File: src/rtl/port_alloc_pkg.sv
// rtl/port_alloc_pkg.sv - shared router parameters and types for port allocation
package port_alloc_pkg;

    localparam int NUM_PORT = 5;
    localparam int PRIO_W   = 3;
    localparam int VEC_W    = NUM_PORT * NUM_PORT;

    localparam logic [PRIO_W:0] NUM_PORT_S = (PRIO_W + 1)'(NUM_PORT);

    typedef logic [NUM_PORT-1:0] port_mask_t;
    typedef logic [PRIO_W-1:0]   prio_t;

    // Modulo-NUM_PORT add; both operands are assumed to already be in range.
    function automatic prio_t wrap_add(prio_t base, prio_t ofs);
        logic [PRIO_W:0] sum;
        sum = {1'b0, base} + {1'b0, ofs};
        if (sum >= NUM_PORT_S) begin
            sum = sum - NUM_PORT_S;
        end
        return sum[PRIO_W-1:0];
    endfunction

endpackage

File: src/rtl/port_alloc_slice.sv
// rtl/port_alloc_slice.sv - one greedy grant step: lowest free requested output
module port_alloc_slice
    import port_alloc_pkg::*;
(
    input  port_mask_t req,
    input  port_mask_t taken_in,
    output port_mask_t grant,
    output port_mask_t taken_out
);

    port_mask_t avail;

    assign avail     = req & ~taken_in;
    // Isolate the lowest set bit of the still-available requests.
    assign grant     = avail & (~avail + port_mask_t'(1));
    assign taken_out = taken_in | grant;

endmodule

File: src/rtl/port_alloc_wrapper.sv
// rtl/port_alloc_wrapper.sv - rotating-priority greedy allocator built from a slice chain
module port_alloc_wrapper
    import port_alloc_pkg::*;
(
    input  logic             clk,
    input  logic             reset,
    input  logic [VEC_W-1:0] reqVector,
    output logic [VEC_W-1:0] allocVector
);

    prio_t                          prio;
    logic [NUM_PORT-1:0][NUM_PORT-1:0] chain_req;
    logic [NUM_PORT-1:0][NUM_PORT-1:0] chain_grant;
    logic [NUM_PORT:0][NUM_PORT-1:0]   taken;
    logic                           any_grant;

    assign taken[0] = '0;

    // Chain position k serves input (prio + k) mod NUM_PORT.
    always_comb begin
        chain_req = '0;
        for (int k = 0; k < NUM_PORT; k++) begin
            chain_req[k] = reqVector[int'(wrap_add(prio, prio_t'(k)))*NUM_PORT +: NUM_PORT];
        end
    end

    for (genvar k = 0; k < NUM_PORT; k++) begin : g_slice
        port_alloc_slice u_slice (
            .req       (chain_req[k]),
            .taken_in  (taken[k]),
            .grant     (chain_grant[k]),
            .taken_out (taken[k+1])
        );
    end

    always_comb begin
        allocVector = '0;
        for (int k = 0; k < NUM_PORT; k++) begin
            allocVector[int'(wrap_add(prio, prio_t'(k)))*NUM_PORT +: NUM_PORT] = chain_grant[k];
        end
    end

    assign any_grant = |allocVector;

    always_ff @(posedge clk) begin
        if (reset) begin
            prio <= '0;
        end else if (any_grant) begin
            prio <= wrap_add(prio, prio_t'(1));
        end
    end

endmodule

File: config.mk
export PLATFORM = asap7
export DESIGN_NAME = port_alloc_wrapper
export DESIGN_NICKNAME = d
export VERILOG_FILES = /design/src/rtl/port_alloc_pkg.sv /design/src/rtl/port_alloc_slice.sv /design/src/rtl/port_alloc_wrapper.sv
export SDC_FILE = /design/constraint.sdc
export NUM_CORES = 1
export LEC_CHECK = 0
export BUFFER_PORTS_ARGS = -buffer_cell BUFx2_ASAP7_75t_R
export CAP_MARGIN = 10
export CORE_MARGIN = 2.5
export CORE_UTILIZATION = 40
export CORNER = TC
export DETAILED_ROUTE_END_ITERATION = 10
export HOLD_SLACK_MARGIN = 3.0
export SLEW_MARGIN = 10
export SYNTH_ARGS = -nofsm -noshare
export SYNTH_HDL_FRONTEND = slang
export SYNTH_SLANG_ARGS = --single-unit
File: constraint.sdc
# times in ps, capacitances in fF
create_clock -name clk -period 2360 [get_ports clk]
set_input_delay 590 -clock clk [delete_from_list [all_inputs] [get_ports clk]]
set_output_delay 590 -clock clk [all_outputs]
set_load 2 [all_outputs]
==> reports/results.txt, run 1 <==
In the final layout, the registers with the most flip-flops are prio x3. The data required time at the worst endpoint came out at 1770 ps. The logs give 1730 um for the total detailed-routing wirelength and 0 for the final number of hold-violating endpoints. For this design the top-level I/O count stands at 52. The layer with the highest usage is M2. The cell area after synthesis came out at 56.6 sq um. Across the run, the number of max-cap violations was 0. The number of violations reported at the end of detailed-routing iteration 0 is 287. The number of setup buffers added after CTS is 0. For this design the ratio of total power to cell area is 1570 mW/mm^2. The flip-flop count of the largest register after layout was 3; the measured slew at the worst slew-check pin was 215 ps. After synthesis, flip-flops and latches occupy 1.55% of the total area. The tightest min-delay check is of the reg2reg type. Shortest period the worst path allows: 1676 ps. The clock-pin slew of the registers on the worst-case setup and hold paths is 10 ps. The commonest cells after synthesis are AO21x1 (61), BUFx2 (43), AND2x2 (42).

By area the synthesized netlist is led by AO21x1 (9.4%), AND2x2 (6.5%), OA21x2 (6.5%). In the global route stage, M4 resource usage came out at 2.70%. After synthesis, the netlist uses 43 different library cells. TritonCTS built the clock tree. The M3 track demand over resource in global routing was 13.4%; the flip-flop and latch count after synthesis was 3. The worst hold slack was 73.9 ps. For this design, the sink count on the clock tree is 3. STA puts the critical path data arrival time at 1086 ps.

The port buffer count is 51. Total track usage: 6.90%. Buffers inserted to repair hold after CTS numbered 0. Once the clock tree was built, the resizer swapped 0 gates to a different size. The later pin in the worst-skew pair is clocked with a latency of 44 ps.

The residual DRC count came out at 0. The largest total area in the synthesized netlist belongs to AO21x1. Fraction of power spent switching nets: 53.6%. The average size of a mapped cell was 0.105 sq um. The run finished with clean final reports. Antenna diode count: 0. Of the total power, combinational logic draws 94.2%.

The number of nets handed over by synthesis was 564. The area growth from synthesis to layout is 3.33%. The die is 16.9 um wide. The critical path is of the in2out type. The number of endpoints failing setup at the final stage was 0; the maximum vdd ir drop was 0.423 mV. The wire length of the first global-routing pass was 2590 um. Commonest register cell after synthesis: DFFHQNx1. The highest-delay cell along the critical path is AO32x1. The logs give 49.3 uW for the net load switching power and 16.5% for the M2 usage in global routing. The core region is 137 sq um. Routability congestion estimate from global placement: 0.610.

The tools report the clock buffer count from CTS as 3. In the final layout, the share of cells above drive strength 1 is 41.9%. The most numerous cell type found on the critical path is BUFx2. After detailed routing, the average wire length per cell comes to 2.79 um. The most frequent cell after synthesis was AO21x1.

Static timing analysis puts the maximum clock frequency at 597 MHz. In this run the clock root is driven by a BUFx4. The remaining antenna violation count after routing was 0; the H-tree depth was 1. The effective utilization at floorplan is 41.2%.

The tools report the launching element type of the critical path as a primary input. In the synthesized netlist the async set-or-reset flop fraction comes to 0%. Setup repair after global routing left no endpoint under its margin. The layout has 760 filler cells. The largest fanout on the critical path was 16; the half-perimeter wire length after placement was 1280 um.

The final max-slew violation count is 0, and the longest individual stage delay on the worst path is 73 ps. Of the total power, the clock network draws 3.7%. Before antenna repair, the detailed router went through 4 iterations. The routed layout has 5708 vias. The largest net degree at the start of global routing was 71; the worst max-slew margin expressed relative to the limit was 32.8%. The final layout contains 563 nets. The share of the clock period used by the worst path after layout is 71.0%, and the remaining global-route overflow is 0. The share of total power in sequential cells was 2.1%; the number of cell rows was 43.

The internal power consumption came out at 42.7 uW. For the final database, setup skew stands at 0.739 ps. The register with the most flip-flops was prio.

The number of instances in the synthesized netlist was 537; the area of the die was 285 sq um. In this run the static leakage power is 46.8 nW. The synthesis warning total is 1, and the final setup TNS is 0 ps. The signal on the critical path passes through BUFx2 -> AND2x2 -> AOI21x1 -> OA211x2 -> AO32x1 -> AND3x1 -> AO211x2 -> AND4x1 -> OAI21x1 -> OR5x1 -> NOR2x1 -> AO221x1 -> BUFx2.

Using the TritonRoute via totals, the vias-per-cell ratio works out to 9.19. Of the post-synthesis cell area, the dominant cell type holds 9.44%. The maximum buffer depth of the clock tree came out at 2. The die boundary height is 16.9 um. The tools report the endpoint kind of the worst setup timing path as an output pin. The run gives 4742 as the number of global-route vias before repair.
-- cell type report --
type	instances	area, sq um	share of cell area (%)
Clock buffer	4	0.379	0.649
Inverter	27	1.21	2.07
Tap cell	86	2.51	4.29
Multi-Input combinational cell	446	49.4	84.5
Sequential cell	3	0.904	1.55
Timing Repair Buffer	55	4.07	6.96
-- cells in the final DEF (no fill, tap or decap), types with 12 or more instances in the layout --
cell	n
OR3x1	31
AND2x2	42
OA21x2	36
BUFx2	52
NAND2x1	40
AO21x1	61
AND3x1	22
INVx1	25
OA211x2	28
AO32x1	15
NOR2x1	13
AO221x1	23
AOI21x1	12
-- layer usage --
| layer | wire length [um] | vias to the layer above |
|---|---|---|
| M4 | 263 | 37 |
| M7 | 0 | - |
| M5 | 31 | 0 |
| M2 | 617 | 3113 |
| M6 | 0 | 0 |
| M1 | - | 2076 |
| M3 | 817 | 482 |
-- logic make-up after synthesis --
logic type	Yosys count	share of synthesized area [%]
compound gates	244	52.9
xor+xnor	2	0.567
fa+ha+maj	6	1.39
buf+inv	88	11.2
flops	3	1.55
simple gates	194	32.5
-- final timing paths --
check / slack, ps / from / to / cells after the start
worst min-delay path: 74 / prio[1] / prio[1] / 2
worst max-delay path: 684 / reqVector[10] / allocVector[9] / 13
worst max register to register: 1428 / prio[0] / prio[0] / 15
worst min register to register: 74 / prio[1] / prio[1] / 2
-- power groups by stage --
stage	clock [mW]	combinational (mW)	sequential (mW)
after floorplan	0	0.0769	0.00187
final	0.00344	0.0867	0.00189
after detailed placement	0	0.0860	0.00192
after global routing	0.00363	0.0903	0.00189
after global placement	0	0.0854	0.00192
after CTS	0.00348	0.0861	0.00189
-- through the flow --
| step | instance area, sq um | utilization, % | std cells | setup WS, ps | power [mW] |
|---|---|---|---|---|---|
| floorplan | 56.6 | - | 537 | 789 | 0.0788 |
| global placement | 58.1 | 42.3 | 617 | 698 | 0.0873 |
| detailed placement | 58.1 | 42.3 | 617 | 693 | 0.0879 |
| CTS | 58.4 | 42.6 | 621 | 692 | 0.0914 |
| global route | 58.4 | 42.6 | 621 | 669 | 0.0959 |
| finish | 58.4 | 42.6 | 621 | 684 | 0.0920 |
-- critical path, delay by kind of cell --
family          cells  cell delay [ps]
simple gates        5              226
compound gates      6              216
buf+inv             2               49
No activity file was read; power rests on OpenSTA's default activity.
==> run 2, diff against run 1 <==
==> constraint.sdc (replaced) <==
# times in ps, capacitances in fF
create_clock -name clk -period 1704 [get_ports clk]
set_input_delay 426 -clock clk [delete_from_list [all_inputs] [get_ports clk]]
set_output_delay 426 -clock clk [all_outputs]
set_load 2 [all_outputs]
==> reports/results.txt, run 2 (synthesized netlist as in run 1, its figures left out) <==
Number of global-route vias before repair: 4825. The register with the most flip-flops in the layout has 3 of them. The data required time at the worst endpoint was 1278 ps. The final max-slew violation count is 0.

The count of nets left with antenna violations once routing finished came out at 0. More flip-flops sit in one register than any other, and that register is prio. The detailed-route wire length per cell was 2.81 um. In this run the standard cell core region covers 137 sq um.

For this run, the total global-route usage over all layers was measured as 7.01%. Row generation in the floorplan step produced 43 rows. The worst max-slew margin expressed relative to the limit is 29.1%, and the largest clock skew in the final design is 0.893 ps. Shortest period the worst path allows: 1351 ps. The clock buffer count from CTS is 3. The final number of hold-violating endpoints was 0; the effective utilization at floorplan was 41.2%.

After the flow finishes, the layout carries non-filler instances totaling 621. The wire length of the first global-routing pass came out at 2630 um. The clock passes through at most 2 buffers. Including well taps, the total number of placed cells is 617. The die width came out at 16.9 um.

The cell sitting at the root of the clock tree is a BUFx4. The final setup TNS was 0 ps. The area growth from synthesis to layout is 3.33%. Dividing the detail-routed via count by the number of cells gives 9.22. The library cell used most frequently in the layout, excluding fill and tap cells, is AO21x1. For the worst-skew pair, the clock arrives at the later sink with an insertion delay of 44 ps. Setup repair after global routing left no endpoint under its margin. The longest individual stage delay on the worst path works out to 74 ps.

In the layout the commonest cells are AO21x1 (61), BUFx2 (52), AND2x2 (42). The kind of cell adding the most delay to the critical path was simple AND/OR/NAND/NOR gates. Buffers added to address setup during post-CTS repair amount to 0. The net count of the finished layout is 563. The flow ran to the end, and the final reports show no timing, DRC or antenna violations. For this design the static power due to leakage is 46.8 nW.

Dividing total power by cell area gives a power density of 2180 mW/mm^2. The worst setup path is launched from a primary input. For the pin with the worst max-slew slack, the measured transition is 227 ps. Counting the fill cells in the layout gives 763. The largest registers in the layout are prio x3.

The worst setup slack before clock tree synthesis is 364 ps. Number of endpoints failing setup at the final stage: 0. The floorplan step defined a die boundary enclosing 285 sq um. The critical path goes through BUFx2 -> AND2x2 -> AOI21x1 -> OA211x2 -> AO32x1 -> AND3x1 -> AO211x2 -> AND4x1 -> OAI21x1 -> OR5x1 -> NOR2x1 -> AO221x1 -> BUFx2.

TritonCTS built the clock tree. The number of violations reported at the end of detailed-routing iteration 0 was 283. The data arrival time of the worst path was 925 ps; the H-tree depth was 1.

Highest-delay cell along the critical path: AO32x1. Post-CTS repair changed the size of 0 cells. The die boundary height works out to 16.9 um. The tightest min-delay check is of the reg2reg type.

The routed layout has 5723 vias. In this run the worst path has a maximum fanout of 16. The post-route netlist has 41.9% of its cells at a drive strength greater than 1.

Together, buffers and inverters on the worst path number 2. Across the VDD grid, the largest voltage drop is 0.572 mV. The logs give 4 for the number of detailed-routing iterations run before antenna repair and 49.4 sq um for the multi-input logic area.

The total of max-cap violations is 0. The design draws 127 uW. Hold repair after CTS inserted 0 buffers.

After clock tree synthesis, the clock-pin slew on the worst setup and hold paths is 10 ps. Total detailed-routing wirelength: 1750 um. The total overflow left after global routing is 0.

Counting stages on the worst path, the most repeated cell is BUFx2. The run gives 0 as the residual DRC count. In the post-route analysis, the smallest setup slack over all paths is 353 ps.

The count of clock tree sinks came out at 3. Routability-driven placement finished with a final weighted congestion of 0.610. STA classifies the critical path endpoint as an output pin. The fraction of the core area covered by cells at the end of the flow came out at 42.6%.

After layout, the worst path uses 79.3% of the clock period. For the half-perimeter wire length after placement, the log shows 1290 um. The repair_antennas step left the layout with diodes totalling 0.

Timing would allow up to 740 MHz. Pin placement for this block handled 52 I/O pins. The largest net degree at the start of global routing came out at 71. The critical path in this run is classified as in2out. Port buffering added 51 buffers. The storage element area came out at 0.904 sq um.
run 2: cell counts in the layout (fill, tap and decap cells not counted):
Identical to the previous run, type by type.
run 2: final cells by class:
class | count | share of cell area, %
tap | 86 | 4.29
inverter | 27 | 2.07
sequential | 3 | 1.55
timing repair buffer | 55 | 6.96
clock buffer | 4 | 0.649
multi-input combinational | 446 | 84.5
run 2: power by group:
group          internal [mW]  switching [mW]
registers            0.00249        0.000114
logic                 0.0530          0.0671
clock network        0.00369         0.00111
total                 0.0591          0.0683
run 2: final timing paths:
path                 start              to  slack (ps)  cells after the start
min                prio[1]         prio[1]          73                      2
max          reqVector[10]  allocVector[4]         353                     13
min reg2reg        prio[1]         prio[1]          73                      2
max reg2reg        prio[0]         prio[0]         767                     15
run 2: routing by layer:
layer | wire (um) | vias up | track usage [%]
M1 | - | 2076 | -
M2 | 603 | 3094 | 16.6
M3 | 823 | 520 | 13.5
M4 | 285 | 33 | 2.78
M5 | 33 | 0 | 1.01
M6 | 0 | 0 | 0
M7 | 0 | - | 0
run 2: worst reg2reg max path, stage delays in order (launching register included):
cell and delay [ps]:
DFFHQNx2 53, BUFx3 58, INVx2 154, AND3x1 81, AOI22x1 35, AO32x1 81, AND3x1 72, AO211x2 43
AND4x1 57, NOR3x1 40, AO21x2 36, OR5x1 45, OR4x1 40, OR5x1 68, OA211x2 44, AO21x2 26
run 2: metrics by stage:
stage	area [sq um]	hold WS, ps
2_1_floorplan	56.6	138
3_3_place_gp	58.1	67.1
3_5_place_dp	58.1	66.6
4_1_cts	58.4	73.3
5_1_grt	58.4	75.4
6_report	58.4	73.4
==> run 3, diff against run 2 <==
==> constraint.sdc (replaced) <==
# times in ps, capacitances in fF
create_clock -name clk -period 1170 [get_ports clk]
set_input_delay 292.5 -clock clk [delete_from_list [all_inputs] [get_ports clk]]
set_output_delay 292.5 -clock clk [all_outputs]
set_load 2 [all_outputs]
==> reports/results.txt, run 3 (synthesized netlist as in run 1, its figures left out) <==
0 antenna diodes ended up in the layout. The final number of hold-violating endpoints was 0. In the final layout, the share of cells above drive strength 1 is 42.4%. Clock-pin slew was measured on the worst setup and hold paths at 10 ps. Detailed placement ended at an HPWL of 1320 um. The count of clock tree sinks is 3. The data required time at the worst endpoint is 878 ps.

Net switching is 53.7% of the power. Setup violations remaining at the end of the flow were counted as 0. The run gives 0 ps as the final setup TNS. The worst setup path is launched from a primary input. The tools report the placeable core area as 137 sq um. The clock root buffer is BUFx4. Entering global routing, the biggest net connects 38 pins. The most critical setup path has its startpoint at reqVector[10]. The run gives 0 as the remaining global-route overflow.

Highest-delay cell along the critical path: AO32x1. The share of the clock period used by the worst path after layout is 92.0%, and the final max-slew violation count is 0. Once the floorplan was initialized, standard cells occupied 41.2% of the core. On the worst path, the slowest cell contributes a delay of 73 ps. Of all nets on the critical path, the largest fanout is 16. After detailed routing, the number of vias per cell comes to 9.19. For this design the top-level I/O count stands at 52.

The analysis attributes to net switching a power of 100 uW. The tools report the number of violations reported at the end of detailed-routing iteration 0 as 270. The register with the most flip-flops in the layout has 3 of them. The routed design uses 804 um of M3 wire. The tools report the reg-to-reg endpoint as prio[0].

OpenSTA, run right after detailed placement, puts the worst setup slack at 102 ps. Counting the buffers created by CTS gives 3. The tools report the net count of the finished layout as 568.

Walking the worst path, the cells encountered are BUFx2 -> AND2x2 -> AOI21x1 -> OA211x2 -> AO32x1 -> AND3x1 -> AO211x2 -> AND4x1 -> OAI21x1 -> OR5x1 -> NOR2x1 -> AO221x1 -> BUFx2. The number of non-filler instances in the completed layout is 626. The internal portion of the total power is 86.1 uW. The startpoint identified for the worst register-to-register timing path is prio[0]. The run finished with clean final reports.

Summed over all nets, wire length on M4 after detailed routing comes to 309 um. The run gives 93.5 ps as the worst setup margin. Wires add up to 1770 um. The largest registers in the layout are prio x3.

The number of instances in the placed design was 622. Area growth from synthesis to layout: 4.10%. The detailed-route wire length per cell came out at 2.82 um. The later-pin clock latency in the skew report came out at 44 ps. The tools report the storage element area as 0.904 sq um.

For this block, the via count after detailed routing is 5750. The register with the most flip-flops was prio. The count of buffers added on input and output ports is 51. In the final layout, the multi-input gates occupy 49.4 sq um. The endpoint kind of the worst setup timing path is an output pin. Leaving out fill and tap cells, the most frequent cells in the layout are AO21x1 (61), BUFx2 (52), AND2x2 (42). For this run, the detailed router's first-pass iteration total came to 4. The worst-case IR drop observed on VDD is 0.712 mV.

In this run the power density over the cells is 3160 mW/mm^2. The worst hold path passes through 2 cells. The logs give 929 MHz for the maximum achievable frequency and 0.600 ps for the largest clock skew in the final design.

Measured slew at the worst slew-check pin: 148 ps. Cells fill 42.9% of the core in the end. For the worst setup path, the data arrival time is 784 ps. The number of cells on the worst reg-to-reg path came out at 15. For the area of the die, the log shows 285 sq um. The longest clock path from root to sink contains 2 buffers. For the combinational cell fraction of total power, the log shows 92.6%.

Classification of the worst-slack hold path: reg2reg. The number of global-route vias before repair was 4819; the quantity of hold-fixing buffers added after cts was 0. Gates resized during post-CTS repair numbered 0. The die boundary height is 16.9 um. The sum of routed wire segments on M2 is 617 um. For this run, the total global-route usage over all layers was measured as 7.07%.

Leaving out fill and tap cells, the most frequent cell in the layout is AO21x1. The floorplan has 43 rows. Overall power consumption after layout is estimated at 186 uW.

The detail route stage leaves a number of antenna-violating nets equal to 0. The worst setup path is of the in2out kind. Setup repair after global routing left no endpoint under its margin. The H-tree depth is 1, and the worst max-slew margin expressed relative to the limit is 53.7%. The floorplan step set the die width to 16.9 um.

The share of total power dissipated in sequential elements is 3.6%. The clock network accounts for 3.8% of the total power. The number of setup buffers added after CTS is 0. Across the run, the number of max-cap violations was 0. In the routed design, unresolved DRC markers number 0. TritonCTS built the clock tree. The tools report the end point of the critical path as allocVector[24].

Summed over all cells, the static leakage comes to 47.6 nW. By instance count, the cell type seen most on the critical path is BUFx2. For flop-to-flop paths, the worst setup slack is 316 ps. Shortest period the worst path allows: 1076 ps. For the routability congestion estimate from global placement, the log shows 0.603. For the wire length of the first global-routing pass, the log shows 2660 um.

The tools report the number of filler cells placed in the layout as 747.
run 3: cell count changes in the layout (fill, tap and decap cells not counted), sizes merged:
cell  before  now
BUF       59   64
run 3: critical path, delay by kind of cell:
family	cells	cell delay [ps]
and+or+nand+nor	5	225
AOI/OAI and AO/OA	6	213
buffers and inverters	2	48
run 3: worst min-delay path by stage:
| stage | from | endpoint | slack (ps) |
|---|---|---|---|
| after floorplan | prio[1] | prio[1] | 138 |
| after global placement | prio[0] | prio[0] | 130 |
| after detailed placement | prio[0] | prio[0] | 131 |
| after CTS | prio[0] | prio[0] | 134 |
| after global routing | prio[0] | prio[0] | 139 |
| final | prio[0] | prio[0] | 137 |
run 3: area by class of cell:
type | instances | share of cell area, %
Multi-Input combinational cell | 446 | 83.9
Timing Repair Buffer | 60 | 7.65
Tap cell | 86 | 4.26
Inverter | 27 | 2.06
Sequential cell | 3 | 1.54
Clock buffer | 4 | 0.644
run 3: per-layer routing:
layer  global-route usage [%]  vias up  part of all wire (%)
M1                          -     2086                     -
M2                       17.5     3018                    35
M3                       13.3      609                    45
M4                       2.26       37                    17
M5                       1.01        0                   2.0
M6                          0        0                     0
M7                          0        -                     0
run 3: per-stage QoR:
stage	hold slack [ps]	area (sq um)
floorplan	138	56.6
global placement	130	58.5
detailed placement	131	58.5
CTS	134	58.9
global route	139	58.9
finish	137	58.9
run 3: power by group through the flow:
stage                     sequential [mW]  combinational, mW  clock, mW
after floorplan                   0.00377              0.155          0
after global placement            0.00665              0.170          0
after detailed placement          0.00668              0.171          0
after CTS                         0.00661              0.171    0.00715
after global routing              0.00678              0.179    0.00737
final                             0.00669              0.172    0.00713
